[src/rtl/rsa_pkg.sv]
// Shared types and helpers for the RSA job sequencer.
package rsa_pkg;

    // Sequencer states.
    typedef enum logic [2:0] {
        StIdle,
        StKeygen,
        StLoad,
        StRun,
        StResp
    } seq_state_e;

    // Cycles spent in LOAD: control's register stage plus mod_exp's reset.
    localparam int unsigned LOAD_CYCLES = 2;

    // Width of the shared cycle counter, wide enough for the longer of the two waits.
    function automatic int unsigned cnt_width(input int unsigned keygen_cycles,
                                              input int unsigned timeout);
        int unsigned longest;
        longest = (keygen_cycles > timeout) ? keygen_cycles : timeout;
        return (longest < 1) ? 1 : $clog2(longest + 1);
    endfunction

endpackage

[src/rtl/rsa_cycle_timer.sv]
// Loadable, saturating down-counter with a done flag; shared by KEYGEN, LOAD and RUN.
module rsa_cycle_timer #(
    parameter int unsigned CNT_W = 8
) (
    input  logic             clk_i,
    input  logic             reset_i,
    input  logic             load_i,
    input  logic [CNT_W-1:0] load_val_i,
    output logic [CNT_W-1:0] count_o,
    output logic             done_o
);

    logic [CNT_W-1:0] cnt_q, cnt_d;

    // Load on request, otherwise count down and stick at zero.
    always_comb begin
        cnt_d = cnt_q;
        if (load_i) begin
            cnt_d = load_val_i;
        end else if (cnt_q != '0) begin
            cnt_d = cnt_q - CNT_W'(1);
        end
    end

    // Counter register.
    always_ff @(posedge clk_i) begin
        if (reset_i) begin
            cnt_q <= '0;
        end else begin
            cnt_q <= cnt_d;
        end
    end

    assign count_o = cnt_q;
    assign done_o  = (cnt_q == '0);

endmodule

[src/rtl/rsa_job_sequencer.sv]
// Sequences key generation, message load, mod-exp run and result capture on `control`.
module rsa_job_sequencer #(
    parameter int unsigned WIDTH         = 32,
    parameter int unsigned KEYGEN_CYCLES = 256,
    parameter int unsigned TIMEOUT       = 4096
) (
    input  logic               clk_i,
    input  logic               reset_i,
    input  logic               req_valid_i,
    output logic               req_ready_o,
    input  logic [WIDTH-1:0]   req_p_i,
    input  logic [WIDTH-1:0]   req_q_i,
    input  logic               req_encrypt_i,
    input  logic [WIDTH-1:0]   req_msg_i,
    output logic               rsp_valid_o,
    input  logic               rsp_ready_i,
    output logic [2*WIDTH-1:0] rsp_msg_o,
    output logic               rsp_error_o,
    output logic               busy_o,
    output logic [WIDTH-1:0]   ctl_p_o,
    output logic [WIDTH-1:0]   ctl_q_o,
    output logic               ctl_encrypt_decrypt_o,
    output logic [WIDTH-1:0]   ctl_msg_in_o,
    output logic               ctl_key_reset_o,
    output logic               ctl_exp_reset_o,
    input  logic [2*WIDTH-1:0] ctl_msg_out_i,
    input  logic               ctl_mod_exp_finish_i
);

    import rsa_pkg::*;

    localparam int unsigned CNT_W = cnt_width(KEYGEN_CYCLES, TIMEOUT);
    // KEYGEN holds one pulse cycle plus KEYGEN_CYCLES of wait, hence no -1.
    localparam logic [CNT_W-1:0] KeygenLoad = CNT_W'(KEYGEN_CYCLES);
    localparam logic [CNT_W-1:0] LoadLoad   = CNT_W'(LOAD_CYCLES - 1);
    localparam logic [CNT_W-1:0] RunLoad    = CNT_W'(TIMEOUT - 1);

    seq_state_e state_q, state_d;

    logic               key_valid_q, key_valid_d;
    logic [WIDTH-1:0]   cache_p_q, cache_p_d;
    logic [WIDTH-1:0]   cache_q_q, cache_q_d;
    logic [WIDTH-1:0]   ctl_p_q, ctl_p_d;
    logic [WIDTH-1:0]   ctl_q_q, ctl_q_d;
    logic               ctl_enc_q, ctl_enc_d;
    logic [WIDTH-1:0]   ctl_msg_q, ctl_msg_d;
    logic               key_rst_q, key_rst_d;
    logic               exp_rst_q, exp_rst_d;
    logic               req_ready_q, req_ready_d;
    logic               rsp_valid_q, rsp_valid_d;
    logic               busy_q, busy_d;
    logic [2*WIDTH-1:0] rsp_msg_q, rsp_msg_d;
    logic               rsp_err_q, rsp_err_d;

    logic               tmr_load;
    logic [CNT_W-1:0]   tmr_load_val;
    logic [CNT_W-1:0]   tmr_count;
    logic               tmr_done;
    logic               run_first;

    rsa_cycle_timer #(
        .CNT_W (CNT_W)
    ) u_timer (
        .clk_i      (clk_i),
        .reset_i    (reset_i),
        .load_i     (tmr_load),
        .load_val_i (tmr_load_val),
        .count_o    (tmr_count),
        .done_o     (tmr_done)
    );

    // The timer still holds its load value only in the first RUN cycle.
    assign run_first = (tmr_count == RunLoad);

    // Next-state, datapath latching and registered-output decode.
    always_comb begin
        state_d     = state_q;
        key_valid_d = key_valid_q;
        cache_p_d   = cache_p_q;
        cache_q_d   = cache_q_q;
        ctl_p_d     = ctl_p_q;
        ctl_q_d     = ctl_q_q;
        ctl_enc_d   = ctl_enc_q;
        ctl_msg_d   = ctl_msg_q;
        key_rst_d   = key_rst_q;
        rsp_msg_d   = rsp_msg_q;
        rsp_err_d   = rsp_err_q;

        unique case (state_q)
            StIdle: begin
                if (req_valid_i && req_ready_q) begin
                    ctl_p_d   = req_p_i;
                    ctl_q_d   = req_q_i;
                    ctl_enc_d = req_encrypt_i;
                    ctl_msg_d = req_msg_i;
                    if (key_valid_q && (req_p_i == cache_p_q) && (req_q_i == cache_q_q)) begin
                        state_d = StLoad;
                    end else begin
                        state_d     = StKeygen;
                        key_rst_d   = 1'b1;
                        key_valid_d = 1'b0;
                    end
                end
            end
            StKeygen: begin
                key_rst_d = 1'b0;
                if (tmr_done) begin
                    key_valid_d = 1'b1;
                    cache_p_d   = ctl_p_q;
                    cache_q_d   = ctl_q_q;
                    state_d     = StLoad;
                end
            end
            StLoad: begin
                if (tmr_done) begin
                    state_d = StRun;
                end
            end
            StRun: begin
                // A finish seen in the first RUN cycle may be left over from the last job.
                if (ctl_mod_exp_finish_i && !run_first) begin
                    rsp_msg_d = ctl_msg_out_i;
                    rsp_err_d = 1'b0;
                    state_d   = StResp;
                end else if (tmr_done) begin
                    rsp_msg_d = '0;
                    rsp_err_d = 1'b1;
                    state_d   = StResp;
                end
            end
            StResp: begin
                if (rsp_ready_i) begin
                    state_d = StIdle;
                end
            end
            default: state_d = StIdle;
        endcase

        // Every state entry reloads the shared timer.
        tmr_load     = (state_d != state_q);
        tmr_load_val = '0;
        unique case (state_d)
            StKeygen: tmr_load_val = KeygenLoad;
            StLoad:   tmr_load_val = LoadLoad;
            StRun:    tmr_load_val = RunLoad;
            default:  tmr_load_val = '0;
        endcase

        req_ready_d = (state_d == StIdle);
        busy_d      = (state_d != StIdle);
        rsp_valid_d = (state_d == StResp);
        exp_rst_d   = (state_d != StRun);
    end

    // State and output registers.
    always_ff @(posedge clk_i) begin
        if (reset_i) begin
            state_q     <= StIdle;
            key_valid_q <= 1'b0;
            cache_p_q   <= '0;
            cache_q_q   <= '0;
            ctl_p_q     <= '0;
            ctl_q_q     <= '0;
            ctl_enc_q   <= 1'b0;
            ctl_msg_q   <= '0;
            key_rst_q   <= 1'b1;
            exp_rst_q   <= 1'b1;
            req_ready_q <= 1'b0;
            rsp_valid_q <= 1'b0;
            busy_q      <= 1'b0;
            rsp_msg_q   <= '0;
            rsp_err_q   <= 1'b0;
        end else begin
            state_q     <= state_d;
            key_valid_q <= key_valid_d;
            cache_p_q   <= cache_p_d;
            cache_q_q   <= cache_q_d;
            ctl_p_q     <= ctl_p_d;
            ctl_q_q     <= ctl_q_d;
            ctl_enc_q   <= ctl_enc_d;
            ctl_msg_q   <= ctl_msg_d;
            key_rst_q   <= key_rst_d;
            exp_rst_q   <= exp_rst_d;
            req_ready_q <= req_ready_d;
            rsp_valid_q <= rsp_valid_d;
            busy_q      <= busy_d;
            rsp_msg_q   <= rsp_msg_d;
            rsp_err_q   <= rsp_err_d;
        end
    end

    assign req_ready_o           = req_ready_q;
    assign rsp_valid_o           = rsp_valid_q;
    assign rsp_msg_o             = rsp_msg_q;
    assign rsp_error_o           = rsp_err_q;
    assign busy_o                = busy_q;
    assign ctl_p_o               = ctl_p_q;
    assign ctl_q_o               = ctl_q_q;
    assign ctl_encrypt_decrypt_o = ctl_enc_q;
    assign ctl_msg_in_o          = ctl_msg_q;
    assign ctl_key_reset_o       = key_rst_q;
    assign ctl_exp_reset_o       = exp_rst_q;

endmodule

[config.mk]
export PLATFORM = ihp-sg13g2
export DESIGN_NAME = rsa_job_sequencer
export DESIGN_NICKNAME = d
export VERILOG_FILES = /design/src/rtl/rsa_pkg.sv /design/src/rtl/rsa_cycle_timer.sv /design/src/rtl/rsa_job_sequencer.sv
export SDC_FILE = /design/constraint.sdc
export NUM_CORES = 1
export LEC_CHECK = 0
export BUFFER_PORTS_ARGS = -buffer_cell sg13g2_buf_2
export CORE_MARGIN = 20
export CORE_UTILIZATION = 53
export CTS_CLUSTER_SIZE = 4
export DETAILED_ROUTE_END_ITERATION = 10
export PLACE_DENSITY = 0.82
export RECOVER_POWER = 25
export SLEW_MARGIN = 0
export SYNTH_ARGS = -nofsm -noshare
export SYNTH_HDL_FRONTEND = slang
export SYNTH_SLANG_ARGS = --single-unit
[constraint.sdc]
create_clock -name clk_i -period 1.8 [get_ports clk_i]
set_input_delay 0.45 -clock clk_i [delete_from_list [all_inputs] [get_ports clk_i]]
set_output_delay 0.45 -clock clk_i [all_outputs]
set_load 0.01 [all_outputs]
==> impl_metrics.toml <==
[detailed_routing]
wl_per_cell_um = 28.4
first_iter_violations = 690
dr.pass1.iters = 5
metal3_length_um = 23100
drtAntennaViolNets = 0
via_per_inst = 5.60
metal2Wirelength_um = 29000
metal4WireLength_um = 2020
vias = 10700
drc_errors = 0
drt_wl_total_um = 54200

[timing]
hold_viol_final = 0
finalCritPeriodShare_pct = 90.9
finalSetupTns_ns = 0
setup_viol = 0
drv_slew = 0
clock_skew_ns = 0.0143
post-route-min-period_ns = 1.64
fmax_mhz = 611
rsz0062_at_grt = "false"
drv_fanout = 1
worst_slew_pin_slew_ns = 0.312
max_slew_margin_pct = 87.6

[global_routing]
first_global_vias = 10700
grt_pass1_wl_um = 79000
grt.overflow.total = 0
antenna_found_initial = 0
grt_max_degree = 17
grt_usage_pct = 12.5

[setup_path]
critPathCaptureType = "flip-flop"
rrSetupSlack_ns = 0.16
cp_max_fo = 8
startpoint_type = "flip-flop"
worstSetupPathType = "flip-flop to flip-flop"
crit_arrival_ns = 1.89
worstPathCellList = "nand4_1, nor4_1, nand2b_1, inv_1, o21ai_1, buf_8, buf_1, buf_2, a22oi_1, nor2_1"
cp_num_buf_inv = 4
crit_required_ns = 2.06
cpPeakStageDelay_ns = 0.23
ff2ff_path_depth = 10
r2r-start = "u_timer.count_o[4]"
crit_slowest_cell = "dfrbpq_1"
path_delay_family = "simple AND/OR/NAND/NOR gates"
reg2reg_to = "rsp_msg_o[39]"

[place]
portBuffers = 332
place_inst = 1821
hpwl_um = 42000
routabilityCongestion = 0.583

[layout]
drive_above_1_share_pct = 18.3
fillers = 1564
final_nets = 2071
areaGrowthSynthToFinish_pct = 42.5
utilization_pct = 76.9
antenna_cells = 0
final_cells = 1906
multiInputGateArea_sq_um = 7430
seq_area_sq_um = 12100

[synthesis]
synth.distinct_cells = 31
ys_ff_latch = 247
yosysSeqAreaShare_pct = 59.4
netlist_area_sq_um = 20400
synth_warnings = 1
synthCells = 1183
syn_area_per_cell_sq_um = 17.2

[flow_run]
drv_cap = 0

[floorplan]
rows = 51
core_area_sq_um = 37800
ios = 333
fp.dieH_um = 236
initial_core_util_pct = 54.0
die_area_sq_um = 55700
dieWidth_um = 236
taps = 0

[clock_tree]
root_buffer = "buf_8"
htree_levels = 4
path_clk_slew_ns = 0.02
clockBufferDepth = 3
hold_buffers = 0
cts_made_buffers = 79
clock_latency_ns = 0.39
numClockSinks = 247
cts_tree = "built"

[outcome]
status = "finished, violations left"
violations = "max-fanout violations"

[power]
p_per_area_nw_per_um2 = 664
ir_drop_v = 0.0122
p_leak_uw = 0.764

[min_path]
min_path_type = "primary input to flip-flop"
hold-path-endpoint = "ctl_msg_in_o[16]"
hold_depth = 3
min-delay-start = "req_msg_i[16]"
[cells by family after synthesis]
| kind of cell | Yosys count | share of synthesized area [%] |
|---|---|---|
| simple gates | 538 | 21.0 |
| compound gates | 255 | 12.0 |
| flops | 247 | 59.4 |
| buf+inv | 94 | 4.12 |
| xor+xnor | 46 | 3.28 |
| mux | 2 | 0.178 |
| other cells | 1 | 0.0356 |
[cell usage after synthesis]
master	n	share of area (%)
dfrbpq_1	247	59
o21ai_1	12	0.53
buf_8	2	0.23
xor2_1	8	0.57
nor2_1	74	2.6
or4_1	4	0.28
a22oi_1	64	3.4
or2_1	2	0.089
nor3_2	1	0.080
xnor2_1	38	2.7
nand2b_1	57	2.5
nand2_1	328	12
a21o_1	1	0.062
buf_4	14	1.0
nor2b_1	5	0.22
and2_1	4	0.18
nor4_1	7	0.37
a21oi_1	175	7.8
inv_1	5	0.13
and4_1	2	0.14
buf_1	55	2.0
a21oi_2	2	0.14
tiehi	1	0.036
nor3_1	10	0.45
nor2_2	9	0.48
nand3_1	8	0.36
mux2_1	2	0.18
a221oi_1	1	0.071
nand4_1	26	1.4
nor4_2	1	0.11
buf_2	18	0.80
[cell type report]
type / count / area share, %
tie: 247 / 6.17
inverter: 5 / 0.0937
clock inverter: 1 / 0.0187
multi-input combinational: 841 / 25.6
timing repair buffer: 484 / 13.9
clock buffer: 81 / 12.6
sequential: 247 / 41.7
[worst min-delay path, stage by stage]
cell	delay, ns
buf_2	0.06
nand2_1	0.03
a21oi_1	0.05
[per-layer routing]
| layer | share of wire (%) | global-route usage, % |
|---|---|---|
| Metal2 | 54 | 32.2 |
| Metal4 | 3.7 | 0.189 |
| Metal3 | 43 | 18.9 |
| Metal5 | 0.028 | 0 |
[where the power goes]
| group | internal [uW] | total [uW] | switching, uW |
|---|---|---|---|
| Combinational | 864 | 2240 | 1370 |
| Clock | 6470 | 8740 | 2270 |
| Sequential | 8060 | 8290 | 231 |
[cells in the final DEF (no fill, tap or decap), drive strengths merged, types with 26 or more instances in the layout]
master and n:
nand2b 57, tiehi 247, dfrbpq 247, buf 565
xnor2 38, nand2 328, nor2 83, a21oi 177
nand4 26, a22oi 64
[how the worst max path moves through the flow]
stage                                    end  cells past startpoint                from  slack (ns)
final                          rsp_msg_o[39]                     10  u_timer.count_o[4]        0.16
after global routing           rsp_msg_o[39]                     10  u_timer.count_o[4]       0.009
after global placement    u_timer.count_o[8]                      9         req_q_i[22]        0.02
after detailed placement  u_timer.count_o[0]                     10         req_p_i[11]      -0.003
after floorplan           u_timer.count_o[8]                      7         req_p_i[14]        0.34
after CTS                      rsp_msg_o[52]                      8  u_timer.count_o[1]        0.05
[what timing repair did]
| item | 4_1_cts | 5_1_grt |
|---|---|---|
| hold endpoints to repair | 0 | 0 |
| resized for setup | 0 | 3 |
| setup endpoints to repair | 0 | 52 |
| setup buffers | 0 | 3 |
[through the flow]
stage / hold slack, ns / total power, uW / setup WS [ns] / area (sq um)
2_1_floorplan: 0.269 / 9650 / 0.342 / 22200
3_3_place_gp: 0.275 / 10400 / 0.0242 / 25500
3_5_place_dp: 0.285 / 10500 / -0.00280 / 25500
4_1_cts: 0.212 / 19300 / 0.0478 / 29200
5_1_grt: 0.171 / 19800 / 0.00938 / 29000
6_report: 0.232 / 19300 / 0.164 / 29000
[flip-flops by register name, summed over array words and instances, names as in the netlist]
register and count:
ctl_encrypt_decrypt_o 1, key_valid_q 1, ctl_q_o 32, state_q 3
ctl_msg_in_o 32, rsp_error_o 1, ctl_key_reset_o 1, busy_o 1
cache_p_q 32, ctl_p_o 32, u_timer.count_o 13, req_ready_o 1
cache_q_q 32, ctl_exp_reset_o 1, rsp_msg_o 64
No activity file was read; power rests on OpenSTA's default activity.
